--- config.mk ---
export PLATFORM = ihp-sg13g2
export DESIGN_NAME = lut_arbiter
export DESIGN_NICKNAME = d
export VERILOG_FILES = /design/src/rtl/lut_arbiter.sv
export SDC_FILE = /design/constraint.sdc
export NUM_CORES = 1
export LEC_CHECK = 0
export ABC_AREA = 1
export ABC_CLOCK_PERIOD_IN_PS = 900
export BUFFER_PORTS_ARGS = -buffer_cell sg13g2_buf_2
export CAP_MARGIN = 20
export CORE_AREA = 24 24 87 90
export CTS_CLUSTER_DIAMETER = 200
export DETAILED_ROUTE_END_ITERATION = 16
export DIE_AREA = 0 0 111 114
export GPL_ROUTABILITY_DRIVEN = 1
export PLACE_DENSITY = 0.8
export REMOVE_ABC_BUFFERS = 1
export SLEW_MARGIN = 20
export SYNTH_ARGS = -nofsm -noshare
export SYNTH_HDL_FRONTEND = slang
export SYNTH_SLANG_ARGS = --single-unit
--- constraint.sdc ---
create_clock -name clk -period 0.9 [get_ports clk]
set_input_delay 0.09 -clock clk [delete_from_list [all_inputs] [get_ports clk]]
set_output_delay 0.09 -clock clk [all_outputs]
set_load 0.02 [all_outputs]
--- src/rtl/lut_arbiter.sv ---
// Two-voice round-robin arbiter in front of a shared single-port LUT.
// Combinational grant, fixed two-cycle read latency, no back-pressure.
module lut_arbiter #(
    parameter int AW = 12,
    parameter int DW = 12
) (
    input  logic          clk,
    input  logic          rst_n,
    input  logic          req0,
    input  logic [AW-1:0] addr0,
    input  logic          req1,
    input  logic [AW-1:0] addr1,
    output logic          gnt0,
    output logic          gnt1,
    output logic          lut_en,
    output logic [AW-1:0] lut_addr,
    input  logic [DW-1:0] lut_data,
    output logic [DW-1:0] rd_data,
    output logic          rd_valid,
    output logic          rd_id
);

    logic       last_id;
    logic       s1_id;
    logic [2:1] vld_pipe;

    // On a tie the voice that did not win last time gets the LUT.
    always_comb begin
        gnt0 = 1'b0;
        gnt1 = 1'b0;
        if (rst_n) begin
            if (req0 && req1) begin
                gnt0 = last_id;
                gnt1 = ~last_id;
            end else begin
                gnt0 = req0;
                gnt1 = req1;
            end
        end
    end

    assign lut_en   = gnt0 | gnt1;
    assign lut_addr = gnt1 ? addr1 : addr0;
    assign rd_valid = vld_pipe[2];

    always_ff @(posedge clk) begin
        if (!rst_n) begin
            last_id  <= 1'b1;
            vld_pipe <= '0;
            s1_id    <= 1'b0;
            rd_data  <= '0;
            rd_id    <= 1'b0;
        end else begin
            if (lut_en)
                last_id <= gnt1;
            vld_pipe <= {vld_pipe[1], lut_en};
            s1_id    <= gnt1;
            // Result registers only move on a completed read, so they hold otherwise.
            if (vld_pipe[1]) begin
                rd_data <= lut_data;
                rd_id   <= s1_id;
            end
        end
    end

endmodule

==> results of run 1 <==
-- cell type report --
| type | instances | area [um^2] |
|---|---|---|
| fillers | 191 | 1098 |
| repair buffers | 84 | 898.1 |
| flip-flops and latches | 17 | 834.6 |
| multi-input cells | 72 | 687.7 |
| tie cells | 17 | 123.4 |
| inverters | 17 | 99.79 |
| clock buffers | 5 | 45.36 |
| clock inverters | 3 | 16.33 |
-- stage by stage --
stage	TNS, ns	instance area, um^2	util, %
4_1_cts	-0.2273	2624	68.99
6_report	-0.1612	2705	71.14
5_1_grt	-0.8567	2705	71.14
3_3_place_gp	0	2444	64.27
2_1_floorplan	0	1731	-
3_5_place_dp	0	2444	64.27
-- state kept, by name (all words and copies together), names as in the netlist --
signal	flops
last_id	1
rd_data	12
rd_id	1
vld_pipe	2
s1_id	1
-- report_power, final --
group          internal [mW]  switching, mW
combinational          0.195          0.208
sequential              1.08         0.0188
clock                  0.120          0.174
-- layout by cell type, fill, tap and decap left out --
cell type / Yosys / layout
a21o_1: 2 / 2
dfrbpq_2: 0 / 1
a21oi_1: 13 / 13
buf_2: 5 / 65
inv_2: 0 / 1
inv_4: 1 / 1
buf_8: 2 / 11
nand2_1: 11 / 8
o21ai_1: 14 / 14
inv_1: 16 / 18
nand2_2: 18 / 21
nand3_1: 12 / 12
dfrbpq_1: 17 / 16
nand2b_1: 1 / 1
tiehi: 1 / 17
buf_1: 0 / 13
and3_1: 1 / 1
-- kinds of logic (layout without fill, tap and decap cells) --
| logic type | Yosys count | count (layout) | synth area share (%) |
|---|---|---|---|
| other cells | 1 | 17 | 0.4215 |
| flops | 17 | 17 | 48.37 |
| compound gates | 29 | 29 | 15.70 |
| simple gates | 43 | 43 | 23.60 |
| buf+inv | 25 | 109 | 11.91 |
-- worst paths after layout --
| path | start | endpoint | cells after the start |
|---|---|---|---|
| worst max-delay path | last_id | lut_addr[5] | 5 |
| worst max register to register | vld_pipe[1] | rd_id | 3 |
| worst min-delay path | lut_data[3] | rd_data[3] | 3 |
| worst min register to register | s1_id | rd_id | 2 |
-- metal layers --
metal,vias up,track usage (%),part of all wire [%]
Metal5,-,0,0
Metal4,0,0,1.2
Metal3,16,9.065,46
Metal2,418,14.00,53
Metal1,560,-,-
-- what timing repair did --
action	4_1_cts	5_1_grt
gates resized for setup	10	7
setup buffers	3	2
pin swaps	1	1
endpoints found under the setup margin	12	13
hold endpoints to repair	0	0
-- worst max-delay path: stages (launching register included) --
cell      delay, ns
dfrbpq_2       0.20
nand2_2        0.04
buf_2          0.11
nand3_1        0.14
nand2_2        0.08
buf_8          0.08
==> flow_metrics.env, run 1 <==
export IMPL_outcome="finished, violations left"
export IMPL_violations_in_the_final_reports="setup timing"
export IMPL_synthesis_area_um2=1722
export IMPL_total_power_of_the_final_layout_mw=1.795
export IMPL_final_critical_path_setup_slack_ns=-0.03333
export IMPL_postCtsHoldBufs=0
export IMPL_cts_sink_count=17
export IMPL_die_w_um=111
export IMPL_floorplan_initialDensity_pct=45.28
export IMPL_wl_um=5199
export IMPL_placedCellCount=202
export IMPL_postRouteAntennaNets=0
export IMPL_worst_slew_margin_rel_pct=93.82
export IMPL_grt_ovfl_total=0
export IMPL_clockBufferDepth=2
export IMPL_cts_clk_slew_worst_paths_ns=0.06
export IMPL_gp_congestion=0.5998
export IMPL_rsz_0062_raised_after_global_routing="yes"
export IMPL_placementRows=16
export IMPL_first_global_vias=1025
export IMPL_max_clock_freq_ghz=1.071
export IMPL_count_of_antenna_diodes_in_the_layout=0
export IMPL_timing_setup_critical_path_class="reg -> out"
export IMPL_wl_metal2_um=2767
export IMPL_worst_ep_arrival_time_ns=0.84
export IMPL_yosysTopAreaCellShare_pct=48.37
export IMPL_floorplan_die_area_um2=12650
export IMPL_clock_tree_from_tritoncts="done"
export IMPL_floorplan_core_area_um2=3803
export IMPL_critPathLaunchType="flop"
export IMPL_worst_ir_drop_vdd_uv=2787
export IMPL_worstMarginPinSlew_ns=0.1549
export IMPL_synthesized_flop_and_latch_total=17
export IMPL_detail_route_drc_violations=0
export IMPL_yosys_cell_types_count=15
export IMPL_vias_after_detailed_routing=994
export IMPL_fin_worst_hold_slack_ns=0.05573
export IMPL_cts_htree_levels=2
export IMPL_reg2reg_slack_ns=0.19
export IMPL_drv_fanout=0
export IMPL_cts_root_buf="buf_2"
export IMPL_setup_viol=9
export IMPL_syn_inst=115
export IMPL_pin_count=69
export IMPL_fin_crit_share_pct=103.7
export IMPL_final_number_of_max_transition_violations=0
export IMPL_final_hold_viol_count=0
export IMPL_first_iter_violations=86
export IMPL_power_density_nw_per_um2=663.6
export IMPL_synth_seq_area_share_pct=48.37
export IMPL_cts_buffers=5
export IMPL_synth_warning_count=1
export IMPL_count_of_tritonroute_iterations_in_the_first_routing_pass=4
export IMPL_cellLeakagePower_nw=90.18
export IMPL_nWellTaps=0
export IMPL_final_period_minus_worst_setup_slack_ns=0.9333
export IMPL_worst_clock_skew_ns=0.004410
export IMPL_worst_skew_pair_late_latency_ns=0.19
export IMPL_detailroute_wirelength_metal3_um=2370
export IMPL_globalRouteTotalUtil_pct=5.604
export IMPL_synth_main_ff_cell="dfrbpq_1"
export IMPL_grt_start_max_net_pins=9
export IMPL_type_of_the_tightest_min_delay_check="in -> reg"
export IMPL_place_worst_setup_slack_ns=0.08908
export IMPL_metal4WireLength_um=62
export IMPL_ys_top_cells_by_area="dfrbpq_1 (48%), nand2_2 (11%), o21ai_1 (7.4%)"
export IMPL_drv_cap=0
export IMPL_antenna_found_initial=0
export IMPL_dp_hpwl_um=4318
export IMPL_finalNonFillerCells=215
export IMPL_ys_top_cells_by_count="nand2_2 (18), dfrbpq_1 (17), inv_1 (16), o21ai_1 (14), a21oi_1 (13)"
export IMPL_crit_required_ns=0.81
export IMPL_avgSynthCellArea_um2=14.97
export IMPL_dieHeight_um=114
export IMPL_synth_most_common_cell="nand2_2"
export IMPL_area_growth_synth_to_final_pct=57.11
export IMPL_final_layout_size_suffix_gt1_share_pct=46.51
export IMPL_finish_net_count=254
export IMPL_synth_largest_area_cell="dfrbpq_1"
export IMPL_wire_per_inst_um=24.18
export IMPL_worst_path_max_fanout=6
export IMPL_timing_critical_path_to_type="output pin"
export IMPL_routed_via_density=4.623
export IMPL_grt_first_pass_wirelength_um=7423
export IMPL_port_buffers=68
No activity file was read; power rests on OpenSTA's default activity.
==> run 2, diff against run 1 <==
--- a/config.mk
+++ b/config.mk
@@ -6,15 +6,15 @@
 export NUM_CORES = 1
 export LEC_CHECK = 0
 export ABC_AREA = 1
-export ABC_CLOCK_PERIOD_IN_PS = 900
+export ABC_CLOCK_PERIOD_IN_PS = 800
 export BUFFER_PORTS_ARGS = -buffer_cell sg13g2_buf_2
 export CAP_MARGIN = 20
-export CORE_AREA = 24 24 87 90
+export CORE_MARGIN = 24
+export CORE_UTILIZATION = 39
 export CTS_CLUSTER_DIAMETER = 200
 export DETAILED_ROUTE_END_ITERATION = 16
-export DIE_AREA = 0 0 111 114
 export GPL_ROUTABILITY_DRIVEN = 1
-export PLACE_DENSITY = 0.8
+export PLACE_DENSITY = 0.75
 export REMOVE_ABC_BUFFERS = 1
 export SLEW_MARGIN = 20
 export SYNTH_ARGS = -nofsm -noshare
==> constraint.sdc (replaced) <==
create_clock -name clk -period 0.8 [get_ports clk]
set_input_delay 0.08 -clock clk [delete_from_list [all_inputs] [get_ports clk]]
set_output_delay 0.08 -clock clk [all_outputs]
set_load 0.02 [all_outputs]
==> run 2 against run 1 <==
Against the previous run: the flow still finishes with violations (setup timing); global-route usage is essentially flat; critical path depth grew 1; critical endpoint is now lut_addr[0]; critical path type unchanged; highest routed layer unchanged; setup slack worse by 0.068 ns.
==> flow_metrics.env, run 2 (same netlist as run 1, synthesis figures left out) <==
export IMPL_first_iter_violations=59
export IMPL_cp_top_family="simple AND/OR/NAND/NOR gates"
export IMPL_vias_after_detailed_routing=1020
export IMPL_violations_in_the_final_reports="setup timing"
export IMPL_layout_top_registers="rd_data (12), vld_pipe (2)"
export IMPL_cts_root_buf="buf_2"
export IMPL_largest_register_ffs=12
export IMPL_antenna_found_initial=0
export IMPL_globalRouteTotalUtil_pct=5.630
export IMPL_fin_crit_share_pct=112.7
export IMPL_crit_required_ns=0.72
export IMPL_floorplan_die_area_um2=13100
export IMPL_grt_ovfl_total=0
export IMPL_final_critical_path_setup_slack_ns=-0.1015
export IMPL_timing_setup_critical_path_class="reg -> out"
export IMPL_grt_start_max_net_pins=9
export IMPL_count_of_tritonroute_iterations_in_the_first_routing_pass=4
export IMPL_placedCellCount=206
export IMPL_first_global_vias=1088
export IMPL_dieHeight_um=114.4
export IMPL_worst_path_largest_cell_delay_ns=0.20
export IMPL_hold_path_startpoint="lut_data[3]"
export IMPL_die_w_um=114.4
export IMPL_detail_route_drc_violations=0
export IMPL_finish_net_count=255
export IMPL_postRouteAntennaNets=0
export IMPL_max_clock_freq_ghz=1.109
export IMPL_worst_skew_pair_late_latency_ns=0.19
export IMPL_area_growth_synth_to_final_pct=60.38
export IMPL_detailroute_wirelength_metal3_um=2218
export IMPL_final_hold_viol_count=0
export IMPL_type_of_the_tightest_min_delay_check="in -> reg"
export IMPL_count_of_antenna_diodes_in_the_layout=0
export IMPL_final_cell_mix="buf_2 (69), nand2_2 (26), inv_1 (18), tiehi (17), dfrbpq_1 (16)"
export IMPL_final_number_of_max_transition_violations=0
export IMPL_total_power_of_the_final_layout_mw=2.031
export IMPL_cpMostUsedCell="nand2_2"
export IMPL_cts_htree_levels=2
export IMPL_cp_cell_sequence="nand2_2, nand2_2, buf_8, nand2_2, nand2_1, buf_2"
export IMPL_setup_viol=14
export IMPL_final_layout_size_suffix_gt1_share_pct=51.39
export IMPL_cts_sink_count=17
export IMPL_cp_max_delay_cell="dfrbpq_2"
export IMPL_metal4WireLength_um=69
export IMPL_placementRows=16
export IMPL_worst_clock_skew_ns=0.002496
export IMPL_r2r_start="vld_pipe[1]"
export IMPL_worstPathBufferInverterCount=2
export IMPL_clock_tree_from_tritoncts="done"
export IMPL_gp_congestion=0.5940
export IMPL_critPathLaunch="last_id"
export IMPL_drv_fanout=0
export IMPL_pin_count=69
export IMPL_final_period_minus_worst_setup_slack_ns=0.9015
export IMPL_final_common_cell="buf_2"
export IMPL_finalNonFillerCells=216
export IMPL_wire_per_inst_um=23.81
export IMPL_wl_metal2_um=2856
export IMPL_power_density_nw_per_um2=735.5
export IMPL_port_buffers=68
export IMPL_dp_hpwl_um=4356
export IMPL_nWellTaps=0
export IMPL_worst_ep_arrival_time_ns=0.82
export IMPL_worstMarginPinSlew_ns=0.1622
export IMPL_worst_slew_margin_rel_pct=93.53
export IMPL_worst_path_max_fanout=7
export IMPL_routed_via_density=4.722
export IMPL_clockBufferDepth=2
export IMPL_critPathLaunchType="flop"
export IMPL_cts_buffers=5
export IMPL_regMostFlops="rd_data"
export IMPL_wl_um=5144
export IMPL_outcome="finished, violations left"
export IMPL_rsz_0062_raised_after_global_routing="yes"
export IMPL_cellLeakagePower_nw=102.1
export IMPL_drv_cap=0
export IMPL_worst_ir_drop_vdd_uv=6378
export IMPL_floorplan_initialDensity_pct=42.98
export IMPL_timing_critical_path_to_type="output pin"
export IMPL_cts_clk_slew_worst_paths_ns=0.05
export IMPL_floorplan_core_area_um2=4006
export IMPL_grt_first_pass_wirelength_um=7538
## run 2: cell count changes in the layout (fill, tap and decap cells not counted), sizes merged
cell,previous run,this run
buf,89,90
## run 2: timing repair
action                                 4_1_cts  5_1_grt
hold buffers                                 0        0
pin swaps                                    1        2
endpoints found under the hold margin        0        0
setup buffers                                1        1
gates resized for setup                     21        4
setup endpoints to repair                   13       17
## run 2: cell type report
class | count | area [um^2]
Timing Repair Buffer | 85 | 936.2
Sequential cell | 17 | 834.6
Clock inverter | 3 | 16.33
Clock buffer | 5 | 45.36
Inverter | 17 | 99.79
Tie cell | 17 | 123.4
Fill cell | 197 | 1245
Multi-Input combinational cell | 72 | 705.8
## run 2: power breakdown
group	internal, mW	switching (mW)	total (mW)
Sequential	1.21	0.0228	1.24
Combinational	0.231	0.235	0.467
Clock	0.135	0.192	0.328
Total	1.58	0.451	2.03
## run 2: path summary, 6_finish.rpt
path                            slack (ns)           to  cells after the start
worst max register to register        0.10   rd_data[5]                      3
worst min-delay path                  0.05   rd_data[3]                      3
worst max-delay path                 -0.10  lut_addr[0]                      6
worst min register to register        0.29        rd_id                      2
## run 2: per-layer routing
layer   vias to the layer above  GRT usage (%)  share of wire, %
Metal1                      560              -                 -
Metal2                      445          14.14                56
Metal3                       15          8.981                43
Metal4                        0              0               1.3
Metal5                        -              0                 0
## run 2: stage by stage
step	utilization (%)	instance area (um^2)	TNS (ns)	worst slack, ns	hold slack (ns)
after detailed placement	62.36	2498	-0.3263	-0.06834	0.2482
after floorplan	-	1731	-0.5112	-0.06505	0.1490
after global placement	62.18	2491	0	0.09626	0.2471
after global routing	68.93	2762	-2.264	-0.1833	0.01596
final	68.93	2762	-1.113	-0.1015	0.04798
after CTS	68.48	2743	-1.074	-0.1041	0.03702
## run 2: worst reg2reg max path, stage delays in order (launching register included)
cell and delay [ns]:
dfrbpq_1 0.26, buf_2 0.15, o21ai_1 0.09, a21oi_1 0.08
==> run 3, diff against run 2 <==
==> constraint.sdc (replaced) <==
create_clock -name clk -period 0.8 [get_ports clk]
set_input_delay 0.08 -clock clk [delete_from_list [all_inputs] [get_ports clk]]
set_output_delay 0.08 -clock clk [all_outputs]
set_load 0.1 [all_outputs]
==> run 3 against run 2 <==
Against the previous run: critical path type unchanged; largest cell class unchanged; die area did not move; sequential power about the same; highest routed layer unchanged; fmax decreased by 3.2%; clock power up 1%; core utilization increased by 9.7 points; the run still ends with setup timing unresolved; wire length increased by 6.8%.
==> flow_metrics.env, run 3 (same netlist as run 1, synthesis figures left out) <==
export IMPL_final_layout_size_suffix_gt1_share_pct=51.87
export IMPL_rsz_0062_raised_after_global_routing="yes"
export IMPL_grt_ovfl_total=0
export IMPL_cp_cell_sequence="nand2_2, nand2_2, buf_8, nand2_2, nand2_2, buf_16"
export IMPL_regMostFlops="rd_data"
export IMPL_type_of_the_tightest_min_delay_check="in -> reg"
export IMPL_worst_slew_margin_rel_pct=91.08
export IMPL_floorplan_die_area_um2=13100
export IMPL_finish_net_count=253
export IMPL_gp_congestion=0.5806
export IMPL_postRouteAntennaNets=0
export IMPL_violations_in_the_final_reports="setup timing"
export IMPL_cts_clk_slew_worst_paths_ns=0.06
export IMPL_nWellTaps=0
export IMPL_cpMostUsedCell="nand2_2"
export IMPL_worstMarginPinSlew_ns=0.2236
export IMPL_power_density_nw_per_um2=797.1
export IMPL_globalRouteTotalUtil_pct=5.879
export IMPL_total_power_of_the_final_layout_mw=2.511
export IMPL_layout_top_registers="rd_data (12), vld_pipe (2)"
export IMPL_final_cell_mix="buf_2 (62), nand2_2 (27), inv_1 (18), tiehi (17), dfrbpq_1 (16)"
export IMPL_placementRows=16
export IMPL_detailroute_wirelength_metal3_um=2275
export IMPL_routed_via_density=4.874
export IMPL_clock_tree_from_tritoncts="done"
export IMPL_final_critical_path_setup_slack_ns=-0.1317
export IMPL_place_worst_setup_slack_ns=-0.01248
export IMPL_pin_count=69
export IMPL_worst_path_largest_cell_delay_ns=0.20
export IMPL_vias_after_detailed_routing=1043
export IMPL_worst_ep_arrival_time_ns=0.85
export IMPL_port_buffers=68
export IMPL_wl_um=5495
export IMPL_worst_clock_skew_ns=0.006829
export IMPL_max_clock_freq_ghz=1.073
export IMPL_final_period_minus_worst_setup_slack_ns=0.9317
export IMPL_drv_fanout=0
export IMPL_area_growth_synth_to_final_pct=82.93
export IMPL_count_of_antenna_diodes_in_the_layout=0
export IMPL_cellLeakagePower_nw=91.17
export IMPL_grt_start_max_net_pins=9
export IMPL_post_route_util_pct=78.62
export IMPL_placedCellCount=204
export IMPL_die_w_um=114.4
export IMPL_largest_register_ffs=12
export IMPL_post_dp_cell_area_um2=3014
export IMPL_worst_path_max_fanout=7
export IMPL_setup_viol=14
export IMPL_count_of_tritonroute_iterations_in_the_first_routing_pass=4
export IMPL_first_iter_violations=124
export IMPL_timing_critical_path_to_type="output pin"
export IMPL_drv_cap=0
export IMPL_fin_crit_share_pct=116.5
export IMPL_floorplan_core_area_um2=4006
export IMPL_cts_root_buf="buf_2"
export IMPL_antenna_found_initial=0
export IMPL_outcome="finished, violations left"
export IMPL_num_fill_cells=160
export IMPL_fin_setup_tns_ns=-1.609
export IMPL_fin_worst_hold_slack_ns=0.05283
export IMPL_metal4WireLength_um=111
export IMPL_crit_required_ns=0.72
export IMPL_cts_buffers=5
export IMPL_clockBufferDepth=2
export IMPL_floorplan_initialDensity_pct=42.98
export IMPL_final_common_cell="buf_2"
export IMPL_final_hold_viol_count=0
export IMPL_finalNonFillerCells=214
export IMPL_wl_metal2_um=3108
export IMPL_dieHeight_um=114.4
export IMPL_worst_skew_pair_late_latency_ns=0.19
export IMPL_wire_per_inst_um=25.68
export IMPL_critPathLaunchType="flop"
export IMPL_first_global_vias=1089
export IMPL_grt_first_pass_wirelength_um=7984
export IMPL_detail_route_drc_violations=0
export IMPL_finish_instance_area_um2=3150
export IMPL_cp_max_delay_cell="dfrbpq_2"
export IMPL_final_number_of_max_transition_violations=0
export IMPL_cts_sink_count=17
export IMPL_postCtsHoldBufs=0
export IMPL_dp_hpwl_um=4668
export IMPL_worst_ir_drop_vdd_uv=5303
export IMPL_timing_setup_critical_path_class="reg -> out"
export IMPL_cts_htree_levels=2
## run 3: what timing repair did
| item | 4_1_cts | 5_1_grt |
|---|---|---|
| resized for setup | 14 | 4 |
| setup buffers | 2 | 0 |
| setup endpoints to repair | 14 | 14 |
| pin swaps | 3 | 4 |
## run 3: report_power, final
part           switching (mW)  total (mW)  internal [mW]
combinational           0.581       0.942          0.360
sequential             0.0236        1.24           1.21
clock                   0.197       0.332          0.135
total                   0.802        2.51           1.71
## run 3: final cells by class
cell class              count  area [um^2]  share of cell area (%)
repair buffers             83         1317                   41.82
flip-flops and latches     17        834.6                   26.50
multi-input cells          72        709.4                   22.52
tie cells                  17        123.4                   3.917
inverters                  17        103.4                   3.283
clock buffers               5        45.36                   1.440
clock inverters             3        16.33                  0.5184
## run 3: worst paths after layout
path	startpoint	end	slack (ns)	cells after the start
max	last_id	lut_addr[0]	-0.13	6
min	lut_data[4]	rd_data[4]	0.05	3
max reg2reg	vld_pipe[1]	rd_data[9]	0.06	3
min reg2reg	s1_id	rd_id	0.29	2
## run 3: critical path: cells and delay by family, from the launching register on
family        cells  cell delay [ns]
simple gates      4             0.25
flops             1             0.20
buf+inv           2             0.21
## run 3: layer usage
metal   global-route usage [%]  share of wire [%]  vias up
Metal1                       -                  -      560
Metal2                   15.44                 57      463
Metal3                   8.642                 41       20
Metal4                  0.2954                2.0        0
Metal5                       0                  0        -
